### src/rtl/apb_cfg_slave.sv
// APB3 slave front-end for the configuration memory: decode, wait states, error status.
// Optional lock register is built when APB_CFG_LOCK_EN is defined.
module apb_cfg_slave #(
  parameter int ADDR_W = 16,
  parameter int DATA_W = 32,
  parameter int DEPTH = 256,
  parameter logic [ADDR_W-1:0] LOCK_ADDR = 'hFFFC
) (
  input  logic              pclk,
  input  logic              prst,
  input  logic              psel,
  input  logic              penable,
  input  logic              pwrite,
  input  logic [ADDR_W-1:0] paddr,
  input  logic [DATA_W-1:0] pwdata,
  output logic [DATA_W-1:0] prdata,
  output logic              pready,
  output logic              pslverr,
  output logic [ADDR_W-1:0] mem_addr,
  output logic [DATA_W-1:0] mem_wdata,
  output logic              mem_we,
  output logic              mem_re,
  input  logic [DATA_W-1:0] mem_rdata
);

  typedef enum logic [2:0] {
    IDLE, WR_ACK, RD_REQ, RD_WAIT, RD_ACK, ERR_ACK
  } state_t;

  localparam logic [ADDR_W:0] DEPTH_L = (ADDR_W+1)'(DEPTH);

  state_t state, state_n;
  logic [DATA_W-1:0] prdata_n, mem_wdata_n;
  logic [ADDR_W-1:0] mem_addr_n, word;
  logic pready_n, pslverr_n, mem_we_n, mem_re_n;
  logic setup, addr_ok, lock_hit, lock_q;

  assign setup   = psel && !penable;
  assign word    = {2'b00, paddr[ADDR_W-1:2]};
  assign addr_ok = (paddr[1:0] == 2'b00) && ({1'b0, word} < DEPTH_L);

`ifdef APB_CFG_LOCK_EN
  assign lock_hit = (paddr == LOCK_ADDR);

  // sticky until reset; only a 1 in bit 0 has any effect
  always_ff @(posedge pclk) begin
    if (prst)
      lock_q <= 1'b0;
    else if (state == IDLE && setup && lock_hit && pwrite && pwdata[0])
      lock_q <= 1'b1;
  end
`else
  assign lock_hit = 1'b0;
  assign lock_q   = 1'b0;
`endif

  always_comb begin
    state_n     = state;
    prdata_n    = '0;
    pready_n    = 1'b0;
    pslverr_n   = 1'b0;
    mem_addr_n  = '0;
    mem_wdata_n = '0;
    mem_we_n    = 1'b0;
    mem_re_n    = 1'b0;
    unique case (state)
      IDLE: begin
        if (setup) begin
          if (lock_hit) begin
            pready_n = 1'b1;
            if (pwrite) begin
              state_n = WR_ACK;
            end else begin
              state_n  = RD_ACK;
              prdata_n = DATA_W'(lock_q);
            end
          end else if (!addr_ok || (pwrite && lock_q)) begin
            state_n   = ERR_ACK;
            pready_n  = 1'b1;
            pslverr_n = 1'b1;
          end else if (pwrite) begin
            state_n     = WR_ACK;
            pready_n    = 1'b1;
            mem_we_n    = 1'b1;
            mem_addr_n  = word;
            mem_wdata_n = pwdata;
          end else begin
            state_n    = RD_REQ;
            mem_re_n   = 1'b1;
            mem_addr_n = word;
          end
        end
      end
      RD_REQ: state_n = psel ? RD_WAIT : IDLE;
      RD_WAIT: begin
        if (psel) begin
          state_n  = RD_ACK;
          pready_n = 1'b1;
          prdata_n = mem_rdata;
        end else begin
          state_n = IDLE;
        end
      end
      default: state_n = IDLE;
    endcase
  end

  always_ff @(posedge pclk) begin
    if (prst) begin
      state     <= IDLE;
      prdata    <= '0;
      pready    <= 1'b0;
      pslverr   <= 1'b0;
      mem_addr  <= '0;
      mem_wdata <= '0;
      mem_we    <= 1'b0;
      mem_re    <= 1'b0;
    end else begin
      state     <= state_n;
      prdata    <= prdata_n;
      pready    <= pready_n;
      pslverr   <= pslverr_n;
      mem_addr  <= mem_addr_n;
      mem_wdata <= mem_wdata_n;
      mem_we    <= mem_we_n;
      mem_re    <= mem_re_n;
    end
  end

endmodule

### config.mk
export PLATFORM = asap7
export DESIGN_NAME = apb_cfg_slave
export DESIGN_NICKNAME = d
export VERILOG_FILES = /design/src/rtl/apb_cfg_slave.sv
export SDC_FILE = /design/constraint.sdc
export NUM_CORES = 1
export LEC_CHECK = 0
export BUFFER_PORTS_ARGS = -buffer_cell BUFx2_ASAP7_75t_R
export CORE_ASPECT_RATIO = 0.8
export CORE_MARGIN = 0.5
export CORE_UTILIZATION = 41
export CORNER = BC
export DETAILED_ROUTE_END_ITERATION = 16
export PLACE_DENSITY = 0.87
export SLEW_MARGIN = 0
export SYNTH_ARGS = -nofsm -noshare
export SYNTH_HDL_FRONTEND = slang
export SYNTH_SLANG_ARGS = --single-unit
### constraint.sdc
# times in ps, capacitances in fF
create_clock -name pclk -period 150 [get_ports pclk]
set_input_delay 15 -clock pclk [delete_from_list [all_inputs] [get_ports pclk]]
set_output_delay 15 -clock pclk [all_outputs]
set_load 5 [all_outputs]
### asap7_excerpts/config.mk
# Excerpt of asap7/config.mk
# A value set with ?= is a default, which the design's own settings replace.
export DONT_USE_CELLS          = *x1p*_ASAP7* *xp*_ASAP7*
export DONT_USE_CELLS          += SDF* ICG*
export MIN_ROUTING_LAYER       ?= M2
export MIN_CLK_ROUTING_LAYER   ?= M4
export MAX_ROUTING_LAYER       ?= M7
### asap7_excerpts/tech.lef
# Excerpt of asap7/lef/asap7_tech_1x_201209.lef
LAYER M2
  TYPE ROUTING ;
  DIRECTION HORIZONTAL ;
  WIDTH 0.018 ;
  PITCH 0.045 0.036 ;
END M2
LAYER M3
  TYPE ROUTING ;
  DIRECTION VERTICAL ;
  PITCH 0.036 ;
  WIDTH 0.018 ;
END M3
LAYER M4
  TYPE ROUTING ;
  DIRECTION HORIZONTAL ;
  PITCH 0.048 ;
  WIDTH 0.024 ;
END M4
LAYER M5
  TYPE ROUTING ;
  DIRECTION VERTICAL ;
  PITCH 0.048 ;
  WIDTH 0.024 ;
END M5
LAYER M6
  TYPE ROUTING ;
  DIRECTION HORIZONTAL ;
  PITCH 0.064 ;
  WIDTH 0.032 ;
END M6
LAYER M7
  TYPE ROUTING ;
  DIRECTION VERTICAL ;
  PITCH 0.064 ;
  WIDTH 0.032 ;
  TYPE ROUTING ;
  DIRECTION VERTICAL ;
END M7
# Excerpt of asap7/lef/asap7sc7p5t_28_R_1x_220121a.lef
SITE asap7sc7p5t
  CLASS CORE ;
  SIZE 0.054 BY 0.270 ;
END asap7sc7p5t
### asap7_excerpts/setRC.tcl
# Excerpt of asap7/setRC.tcl
# Resistance in kohm and capacitance in fF, per um of wire. Final timing uses extracted values instead.
set_layer_rc -layer M2 -resistance 4.62311E-02 -capacitance 1.84542E-01
set_layer_rc -layer M3 -resistance 3.63251E-02 -capacitance 1.53955E-01
set_layer_rc -layer M4 -resistance 2.03083E-02 -capacitance 1.89434E-01
set_layer_rc -layer M5 -resistance 1.93005E-02 -capacitance 1.71593E-01
set_layer_rc -layer M6 -resistance 1.18619E-02 -capacitance 1.76146E-01
set_layer_rc -layer M7 -resistance 1.25311E-02 -capacitance 1.47030E-01
set_wire_rc -signal -resistance 3.23151E-02 -capacitance 1.73323E-01
set_wire_rc -clock -resistance 5.13971E-02 -capacitance 1.44549E-01
### asap7_excerpts/cells.lib
/* Parts of the Liberty data used for synthesis and timing (excerpt, values as in the source). It
   holds, for a selection of cell families, the type with the most total area after synthesis (run
   1). It also covers part of the worst setup path after synthesis (run 1). Some of that path's arcs
   have their delay table, with only the index points near the path's slews and loads. The other
   tables are samples, cut to their first index points. Units and nominal conditions, the same in
   each file, are given once. Other cells, attributes and tables are omitted. */
/* asap7/lib/NLDM/asap7sc7p5t_INVBUF_RVT_FF_nldm_220122.lib.gz */
library (asap7sc7p5t_INVBUF_RVT_FF_nldm_211120) {
  delay_model : table_lookup;
  capacitive_load_unit (1,ff);
  leakage_power_unit : "1pW";
  time_unit : "1ps";
  voltage_unit : "1V";
  input_threshold_pct_fall : 50;
  input_threshold_pct_rise : 50;
  nom_temperature : 0;
  nom_voltage : 0.77;
  output_threshold_pct_fall : 50;
  output_threshold_pct_rise : 50;
  slew_lower_threshold_pct_fall : 10;
  slew_lower_threshold_pct_rise : 10;
  slew_upper_threshold_pct_fall : 90;
  slew_upper_threshold_pct_rise : 90;
  operating_conditions (PVT_0P77V_0C) {
    process : 1;
    temperature : 0;
    voltage : 0.77;
  }
  lu_table_template (delay_template_7x7_x1) {
    variable_1 : input_net_transition;
    variable_2 : total_output_net_capacitance;
  }
  cell (BUFx6f_ASAP7_75t_R) {
    area : 0.1458;
    pin (Y) {
      direction : output;
      function : "A";
      max_capacitance : 184.32;
      timing () {
        related_pin : "A";
        timing_sense : positive_unate;
        timing_type : combinational;
        cell_rise (delay_template_7x7_x1) {
          index_1 ("20, 40");
          index_2 ("5.76, 11.52, 23.04");
          values ( \
            "17.0001, 19.9247, 25.3504", \
            "20.5212, 23.5191, 28.9429" \
          );
        }
      }
    }
    pin (A) {
      direction : input;
      capacitance : 1.33316;
      rise_capacitance : 1.33316;
      fall_capacitance : 1.32962;
    }
  }
  cell (INVx1_ASAP7_75t_R) {
    area : 0.04374;
    leakage_power () {
      value : 32.6162;
    }
    pin (Y) {
      direction : output;
      function : "!A";
      max_capacitance : 46.08;
    }
    pin (A) {
      direction : input;
      capacitance : 0.683716;
      rise_capacitance : 0.683678;
      fall_capacitance : 0.683716;
    }
  }
}
/* asap7/lib/NLDM/asap7sc7p5t_SIMPLE_RVT_FF_nldm_211120.lib.gz */
library (asap7sc7p5t_SIMPLE_RVT_FF_nldm_250407) {
  lu_table_template (delay_template_7x7) {
    variable_1 : input_net_transition;
    variable_2 : total_output_net_capacitance;
  }
  power_lut_template (power_template_7x7) {
    variable_1 : input_transition_time;
    variable_2 : total_output_net_capacitance;
  }
  cell (AND3x4_ASAP7_75t_R) {
    area : 0.20412;
    pin (Y) {
      direction : output;
      function : "(A * B * C)";
      max_capacitance : 184.32;
      timing () {
        related_pin : "A";
        timing_sense : positive_unate;
        timing_type : combinational;
        cell_rise (delay_template_7x7) {
          index_1 ("20, 40, 80");
          index_2 ("2.88, 5.76");
          values ( \
            "23.0439, 25.983", \
            "27.0469, 30.0486", \
            "32.3535, 35.3465" \
          );
        }
      }
    }
    pin (A) {
      direction : input;
      capacitance : 1.08526;
      rise_capacitance : 1.08323;
      fall_capacitance : 1.08526;
    }
    pin (B) {
      direction : input;
      capacitance : 1.04071;
      rise_capacitance : 1.04071;
      fall_capacitance : 1.00843;
    }
    pin (C) {
      direction : input;
      capacitance : 1.07619;
      rise_capacitance : 1.07619;
      fall_capacitance : 1.0428;
    }
  }
  cell (AND4x2_ASAP7_75t_R) {
    area : 0.11664;
    cell_leakage_power : 82.5272;
    leakage_power () {
      value : 82.5272;
    }
    pin (Y) {
      direction : output;
      function : "(A * B * C * D)";
      max_capacitance : 92.16;
      timing () {
        related_pin : "C";
        timing_sense : positive_unate;
        timing_type : combinational;
        cell_rise (delay_template_7x7) {
          index_1 ("10, 20");
          index_2 ("1.44, 2.88, 5.76");
          values ( \
            "26.7633, 30.035, 35.3594", \
            "28.2123, 31.4812, 36.802" \
          );
        }
      }
      timing () {
        related_pin : "D";
        timing_sense : positive_unate;
        timing_type : combinational;
        cell_rise (delay_template_7x7) {
          index_1 ("10, 20, 40");
          index_2 ("5.76, 11.52");
          values ( \
            "35.5136, 44.4924", \
            "36.5554, 45.5351", \
            "38.2894, 47.305" \
          );
        }
      }
      internal_power () {
        related_pin : "D";
        rise_power (power_template_7x7) {
          index_1 ("5, 10");
          index_2 ("1.44, 2.88");
          values ( \
            "0.561592, 0.563484", \
            "0.553433, 0.555714" \
          );
        }
      }
    }
    pin (A) {
      direction : input;
      capacitance : 0.656848;
      rise_capacitance : 0.655768;
      fall_capacitance : 0.656848;
    }
    pin (B) {
      direction : input;
      capacitance : 0.613642;
      rise_capacitance : 0.613642;
      fall_capacitance : 0.602716;
    }
    pin (C) {
      direction : input;
      capacitance : 0.611367;
      rise_capacitance : 0.611367;
      fall_capacitance : 0.600087;
    }
    pin (D) {
      direction : input;
      capacitance : 0.629098;
      rise_capacitance : 0.629098;
      fall_capacitance : 0.616871;
    }
  }
}
/* asap7/lib/NLDM/asap7sc7p5t_SEQ_RVT_FF_nldm_220123.lib */
library (asap7sc7p5t_SEQ_RVT_FF_nldm_220123) {
  lu_table_template (delay_template_7x7) {
    variable_1 : input_net_transition;
    variable_2 : total_output_net_capacitance;
  }
  power_lut_template (passive_power_template_7x1) {
    variable_1 : input_transition_time;
  }
  cell (DFFHQNx1_ASAP7_75t_R) {
    area : 0.2916;
    leakage_power () {
      value : 150.698;
    }
    pin (QN) {
      direction : output;
      function : "IQN";
      max_capacitance : 46.08;
      timing () {
        related_pin : "CLK";
        timing_sense : non_unate;
        timing_type : rising_edge;
        cell_rise (delay_template_7x7) {
          index_1 ("5, 10");
          index_2 ("2.88, 5.76");
          values ( \
            "42.5329, 51.6495", \
            "44.0722, 53.2093" \
          );
        }
      }
    }
    pin (CLK) {
      direction : input;
      capacitance : 0.52201;
      rise_capacitance : 0.517449;
      fall_capacitance : 0.52201;
      internal_power () {
        when : "(!D * !QN)";
        fall_power (passive_power_template_7x1) {
          index_1 ("5, 10");
          values ( \
            "0.729938, 0.724046" \
          );
        }
      }
    }
    pin (D) {
      direction : input;
      capacitance : 0.62135;
      rise_capacitance : 0.62135;
      fall_capacitance : 0.619256;
    }
    ff (IQN,IQNN) {
      clocked_on : "CLK";
      next_state : "!D";
    }
  }
}
Word-level counts from Yosys, hierarchy flattened:

Cells that the tools add are included.

* register bits after elaboration: 87
* bits in latches: 0
* bits in writable memories: 0
* bits in read-only memories: 0
* output and inout port bits: 84
* memories kept: 0

* add/subtract/negate cells: 0
* $mul: 0
* divide/modulo/power cells: 0
* $lt $le $gt $ge: 1
* equality and inequality tests: 3
* shift operators: 0
* multiplexer cells: 13
* bitwise logic cells: 6
* reduce and logical (&&, ||, !) cells: 9

Operators by type and width (count)
* 14-bit by 9-bit less-than comparator with 1-bit output (second input constant): 1
* 3-bit 2-to-1 mux: 3
* 3-bit case mux with 3 select lines: 1
* 3-bit by 2-bit equality test with 1-bit output (second input constant): 2
* 1-bit 2-to-1 mux: 6
* 1-bit NOT: 6
* 3-bit OR reduction: 2
* 5-bit OR reduction: 1
* 2-bit 2-to-1 mux: 2
* 4-bit OR reduction: 1
* 3-bit logical NOT: 1
* 1-bit logical AND: 2
* 2-bit logical NOT: 1
* 2-bit != test (second input constant): 1
* 1-bit case mux with 2 select lines: 1
* 1-bit logical NOT: 1

Longest topological paths before layout:

Gate-level depths: netlist (run 1).

* depth after elaboration: 5
* gate-level depth with buffers: 4
* depth with buffers taken out: 3

Worst setup path before layout (run 1):

OpenSTA, ideal clock, no wires.

* path kind: reg2reg
* start: reg state[2]
* end: reg mem_wdata[23]
* library setup time: 15.4 ps
* data arrival time: 152.8 ps
* data required time: 134.6 ps
* path slack: -18.1 ps
* stages on the path, launching flop included: 5
* buffers on the path: 1
* clock period less this slack: 168.1 ps
* path through: DFFHQNx1 -> AND3x4 -> AND4x2 -> BUFx6f -> AND4x2

* word-level cells in the longest chain between the ends: 3

Ends and longest elaborated chain
* start, declared: RTL line 32 `state_t state, state_n;`
* start signal, assigned: RTL line 119 `state <= state_n;`
* 3-bit logical NOT: RTL line 66 `unique case (state)`
* 1-bit NOT (no line)
* 5-bit OR reduction (no line)
* end signal, assigned: RTL line 124 `mem_wdata <= mem_wdata_n;`
* end, declared: RTL line 20 `output logic [DATA_W-1:0] mem_wdata,`

Every way passes these cells.
A chain may end at the register's enable or synchronous reset.

Worst setup path in the final report (run 1):

* start: reg state[0]
* end: reg mem_wdata[21]

Same word-level chain as after synthesis.

Use of the excerpt's cells after synthesis (run 1):

Cells by type
* DFFHQNx1: count 85, area 24.786 µm²
* AND4x2: count 35, area 4.082 µm²
* INVx1: count 88, area 3.849 µm²
* BUFx6f: count 3, area 0.437 µm²
* AND3x4: count 1, area 0.204 µm²
* types not in the excerpt (18): count 74, area 6.707 µm²
* all cells: count 286, area 40.066 µm²

Cell delays on the worst setup path before layout (run 1):

OpenSTA, ideal clock, no wires.

* path kind: reg2reg
* clock arrival at the launching flip-flop: 0.0 ps

Arc by arc
* DFFHQNx1: pins CLK->QN, edges rise->rise, slew at the input 0.0 ps, load capacitance 4.04 fF, cell delay 44.6 ps
* AND3x4: pins A->Y, edges rise->rise, slew at the input 32.4 ps, load capacitance 3.84 fF, cell delay 26.5 ps
* AND4x2: pins D->Y, edges rise->rise, slew at the input 12.3 ps, load capacitance 7.14 fF, cell delay 37.9 ps
* BUFx6f: pins A->Y, edges rise->rise, slew at the input 29.1 ps, load capacitance 6.12 fF, cell delay 18.8 ps
* AND4x2: pins C->Y, edges rise->rise, slew at the input 10.1 ps, load capacitance 0.62 fF, cell delay 24.9 ps

* data arrival time: 152.8 ps
* data required time: 134.6 ps
* path slack: -18.1 ps

==> results of run 1 <==
==> kinds of logic after synthesis <==
logic type	count (synthesis)	synth area share
AOI/OAI and AO/OA	9	0.0284
buffers and inverters	105	0.133
DFF	85	0.619
other	1	0.00109
and+or+nand+nor	86	0.219
==> where the power goes <==
| part | internal (mW) | switching (mW) | leakage (nW) |
|---|---|---|---|
| combinational | 0.155 | 0.0935 | 28.1 |
| sequential | 0.857 | 0.00375 | 13.9 |
| clock | 0.336 | 0.291 | 1.74 |
| total | 1.35 | 0.388 | 43.7 |
==> flip-flops by register name, summed over array words and instances (netlist names) <==
| signal | count |
|---|---|
| pslverr | 1 |
| pready | 1 |
| mem_re | 1 |
| mem_we | 1 |
| mem_addr | 14 |
| mem_wdata | 32 |
| prdata | 32 |
| state | 3 |
==> synth_stat cells (2+ instances only) <==
library cell,n
INVx1,88
DFFHQNx1,85
AND4x2,35
AND2x2,32
BUFx2,12
AND3x1,10
BUFx6f,3
OA21x2,3
BUFx3,2
OA211x2,2
OR3x1,2
==> layer usage <==
metal  vias up  track usage  routed length (µm)
M5           4       0.0431                  70
M2        1857        0.188                 329
M6           0            0                   0
M3         326        0.212                 583
M1        1577            -                   -
M4         104       0.0555                 135
M7           -            0                   0
==> what timing repair did <==
item                                    4_1_cts  5_1_grt
gates cloned                                  0        3
resized for setup                             0        7
endpoints found under the setup margin        9       50
hold buffers                                109       69
pin swaps                                     0        1
endpoints found under the hold margin        74       50
==> worst max-delay path: cells and delay by family (launching register included) <==
kind / cells / cell delay (ps)
flip-flops: 1 / 42
buffers and inverters: 1 / 20
AND/OR/NAND/NOR: 3 / 82
==> path summary, 6_finish.rpt <==
path | to
worst max register to register | mem_wdata[21]$_SDFF_PP0_
worst min-delay path | mem_wdata[5]$_SDFF_PP0_
worst min register to register | pready$_SDFF_PP0_
worst max-delay path | mem_wdata[21]$_SDFF_PP0_
==> area by class of cell <==
cell class / instances / area, µm² / share of cell area
inverter: 88 / 3.85 / 0.0550
multi-input combinational: 95 / 10.1 / 0.144
clock inverter: 2 / 0.146 / 0.00208
tap: 64 / 1.87 / 0.0267
sequential: 85 / 24.8 / 0.354
timing repair buffer: 362 / 27.0 / 0.386
clock buffer: 12 / 1.87 / 0.0267
tie: 8 / 0.350 / 0.00500
==> per-stage QoR <==
step | setup TNS [ps] | cells | instance area [µm²] | power (mW)
3_3_place_gp | -39.0 | 521 | 54.4 | 1.03
5_1_grt | -107 | 716 | 69.9 | 1.77
2_1_floorplan | -544 | 293 | 40.4 | 0.965
6_report | -19.3 | 716 | 69.9 | 1.74
3_5_place_dp | -133 | 521 | 54.4 | 1.03
4_1_cts | -7.00 | 644 | 64.4 | 1.69
==> results.ini, run 1 <==
[pwr]
power_leakage_nw=43.7
power.density_nw_per_um2=24800
vdd_drop_max_uv=13900

[timing]
slew_headroom=0.810
period_share=1.02
worst_hold_slack_ps=1.85
worst_slew_pin_slew_ps=60.8
setup_slack_ps=-2.95
fin_worst_skew_ps=1.93
finalSetupViolations=17
max_freq_ghz=6.54
rsz0062_at_grt=yes
final-hold-violation-count=0
min_period_ps=153
drv_slew=0

[global_route]
grt_usage=0.102
grt_pass1_wl_um=1570
gr-total-overflow=0
grt_max_degree=29
grt_pass1_vias=3640

[worst_setup_path]
crit_fanout=15
reg2reg_from=state[0]$_SDFFE_PP0P_
timing.critical_path.from=state[0]$_SDFFE_PP0P_
path_common_cell=AND4x2
path_class=flip-flop to flip-flop
cp.required_ps=190
cpPeakStageDelay_ps=42
endpoint_kind=flip-flop
cp-start-kind=flip-flop
rr_worst_depth=4
crit_chain=AND3x4 -> AND4x2 -> BUFx6f -> AND4x2
worst_path_max_delay_cell=DFFHQNx1
cp_data_arrival_time_ps=193
reg2reg_slack_ps=-3

[synthesis]
syn-cell-area_um2=40.1
synth_area_leader_cell=DFFHQNx1
synth_top_area_frac=0.619
syn_avg_cell_area_um2=0.140
synth_ff_type=DFFHQNx1
ys_ff_latch=85
ys_seq_area_frac=0.619
synth_top_cells_by_area=DFFHQNx1, AND4x2, INVx1
synthCells=286
async_flop_share=0
synth_cell_types=23
ys_warn_count=1

[drt]
wire_per_inst_um=1.56
final_antenna_net_count=0
postRouteWirelength_um=1120
firstDrtPassIters=4
vias=3868
drc=0
avgViaCountPerCell=5.40
first_iter_violations=43

[final_layout]
area_growth_syn_to_layout_pct=74.6
layout_common_cells=BUFx2, INVx1, DFFHQNx1
n_antenna_cell=0
final_common_cell=BUFx2
fillers=383
nets=734
drive_gt1_frac=0.693
final_util=0.738

[clock_tree]
clk_pin_slew_ps=20
cts_buffer_depth=2
clock_latency_ps=46
cts_buffers=9
clockRootBuffer=BUFx4
cts_tree=built
clock-sinks=85
cts_setup_buffers=0
htree_levels=3

[floorplanning]
initial_core_util=0.423
num_io_pins=169
fp.dieArea_um2=119
fp.coreArea_um2=94.7
fp.dieH_um=9.84
dieWidth_um=12.1
row_count=32

[run_status]
status=complete, but fails checks
violations=setup timing

[hold_path]
min_path_type=input port to flip-flop
holdPathStages=4
hold_start=pwdata[5]

[place]
io_buffers=166
dp_hpwl_um=612
routabilityCongestion=0.564
post-place-ws_ps=-4.56

[job]
max_cap_violations=0

(Power assumes the default switching activity.)
==> run 2: changes to the inputs <==
- ABC_AREA: not set -> 1
- CORE_UTILIZATION: 41 -> 42
- PLACE_DENSITY: 0.87 -> 0.88
==> run 2 against run 1 <==
Effect of this change: the run now ends clean; cell count rose by 2.2%; routed wire length fell by 8.7%; global-route usage fell by 0.42 points; power fell by 5.0%.
==> results.ini, run 2 <==
[drt]
vias=3725
final_antenna_net_count=0
drc=0
wire_per_inst_um=1.40
first_iter_violations=107
avgViaCountPerCell=5.09
firstDrtPassIters=4
postRouteWirelength_um=1020

[timing]
slew_headroom=0.806
max_freq_ghz=6.72
final-hold-violation-count=0
period_share=0.991
worst_slew_pin_slew_ps=62.1
drv_slew=0
min_period_ps=149
rsz0062_at_grt=yes
fin_worst_skew_ps=3.15
finalSetupViolations=0

[place]
io_buffers=166
dp_hpwl_um=615
routabilityCongestion=0.542
dpl-instance-area_um2=55.8

[synthesis]
synthCells=328
synth_comb_area_leader=simple AND/OR/NAND/NOR gates
synth_compound_area_frac=0.0215
ys_ff_latch=85
yosys.area_share.simple=0.222
synth_cell_types=19
yosys.cell_count.top_type=INVx1
syn_avg_cell_area_um2=0.128
synth_area_leader_cell=DFFHQNx1
synth_top_cells_by_area=DFFHQNx1, INVx1, AND4x1
synth-adder-area-share=0
synth_ff_type=DFFHQNx1
synth-xor-area-share=0
ys_warn_count=1
ys_seq_area_frac=0.589
async_flop_share=0
synthTopCellsByCount=INVx1, DFFHQNx1, NOR2x1, AND4x1
synth_top_area_frac=0.589
syn-cell-area_um2=42.1

[floorplanning]
dieWidth_um=12.2
initial_core_util=0.425
fp.dieH_um=9.95
num_io_pins=169
row_count=33
fp.coreArea_um2=99.1
fp.dieArea_um2=121

[final_layout]
layout_common_cells=BUFx2, INVx1, DFFHQNx1
nets=747
final_common_cell=BUFx2
drive_gt1_frac=0.533
multiInputGateArea_um2=10.3
n_antenna_cell=0
reg_top3=mem_wdata (32), prdata (32), mem_addr (14)
fillers=428
seq_area_um2=24.8
fin_area_um2=69.2
area_growth_syn_to_layout_pct=64.5

[pwr]
finalPower_mw=1.65
power.density_nw_per_um2=23800
vdd_drop_max_uv=15100
power_leakage_nw=40.5

[clock_tree]
clk_pin_slew_ps=19
cts_tree=built
clock-sinks=85
htree_levels=3
cts_buffers=9
clockRootBuffer=BUFx4
cts_buffer_depth=2
clock_latency_ps=47

[worst_setup_path]
crit_fanout=19
timing.critical_path.from=state[0]$_SDFFE_PP0P_
worst_path_max_delay_cell=DFFHQNx1
cp_top_family=simple AND/OR/NAND/NOR gates
reg2reg_slack_ps=1
rr_worst_depth=5
endpoint_kind=flip-flop
rr_endpoint=mem_wdata[23]$_SDFF_PP0_
cp.required_ps=194
cpPeakStageDelay_ps=45
critPathBufInv=1
reg2reg_from=state[0]$_SDFFE_PP0P_
path_class=flip-flop to flip-flop
cp-start-kind=flip-flop
cp_data_arrival_time_ps=192
crit_chain=NAND3x1 -> NOR3x2 -> NAND3x2 -> BUFx6f -> NOR2x1

[hold_path]
hold_end=mem_addr[7]$_SDFF_PP0_
min_path_type=input port to flip-flop
hold_start=paddr[9]
holdPathStages=4

[global_route]
grt_pass1_wl_um=1520
grt_max_degree=35
grt_usage=0.0980
grt_pass1_vias=3656
gr-total-overflow=0

[job]
max_cap_violations=0

[run_status]
status=complete, no violations

-- run 2: cell types whose count changed after synthesis, sizes merged, moves of 4 or more --
cell   change
AND2      -30
AOI21      +4
INV       +34
NAND2      +6
NOR2      +37
-- run 2: cells by family after synthesis --
family | after synthesis
other | 1
AO/OA/AOI/OAI | 8
AND/OR/NAND/NOR | 94
flip-flops | 85
buffers and inverters | 140
-- run 2: worst max path at each step --
stage / end / slack (ps) / cells after the start
3_5_place_dp: mem_wdata[23]$_SDFF_PP0_ / 3 / 5
4_1_cts: prdata[14]$_SDFF_PP0_ / 3 / 5
2_1_floorplan: state[0]$_SDFFE_PP0P_ / 3 / 4
5_1_grt: mem_wdata[23]$_SDFF_PP0_ / -3 / 5
3_3_place_gp: mem_wdata[20]$_SDFF_PP0_ / 6 / 5
6_report: mem_wdata[23]$_SDFF_PP0_ / 1 / 5
-- run 2: layer usage --
layer | routed length (µm) | vias up | GRT usage | share of wire
M1 | - | 1591 | - | -
M2 | 307 | 1753 | 0.165 | 0.30
M3 | 553 | 256 | 0.227 | 0.54
M4 | 79 | 125 | 0.0370 | 0.077
M5 | 82 | 0 | 0.0445 | 0.080
M6 | 0 | 0 | 0 | 0
M7 | 0 | - | 0 | 0
-- run 2: worst register-to-register path, delay by kind of cell, from the launching register on --
kind / cells / stage delay (ps)
AND/OR/NAND/NOR: 4 / 76
flip-flops: 1 / 45
buffers and inverters: 1 / 24
-- run 2: what timing repair did --
| action | 4_1_cts | 5_1_grt |
|---|---|---|
| hold buffers | 117 | 40 |
| resized for setup | 0 | 1 |
| endpoints found under the hold margin | 77 | 26 |
| setup buffers | 0 | 1 |
| endpoints found under the setup margin | 0 | 1 |
-- run 2: through the flow --
stage                     setup TNS (ps)  setup slack (ps)  hold WS (ps)   util  cells
after floorplan                        0              2.69          15.0      -    335
after global placement                 0              6.28          27.1  0.563    558
after detailed placement               0              2.75          27.2  0.563    558
after CTS                              0              3.14         -20.6  0.667    690
after global routing               -5.04             -3.26       -0.0388  0.698    732
final                                  0              1.29         0.973  0.698    732
-- run 2: cell type report --
| cell class | count | area share |
|---|---|---|
| Timing Repair Buffer | 334 | 0.358 |
| Sequential cell | 85 | 0.358 |
| Multi-Input combinational cell | 102 | 0.148 |
| Inverter | 122 | 0.0771 |
| Tap cell | 66 | 0.0278 |
| Clock buffer | 13 | 0.0227 |
| Tie cell | 8 | 0.00505 |
| Clock inverter | 2 | 0.00253 |
-- run 2: where the power goes --
group / switching [mW] / total, mW / internal [mW]
clock: 0.288 / 0.554 / 0.266
combinational: 0.100 / 0.232 / 0.132
sequential: 0.00505 / 0.863 / 0.858
total: 0.393 / 1.65 / 1.26
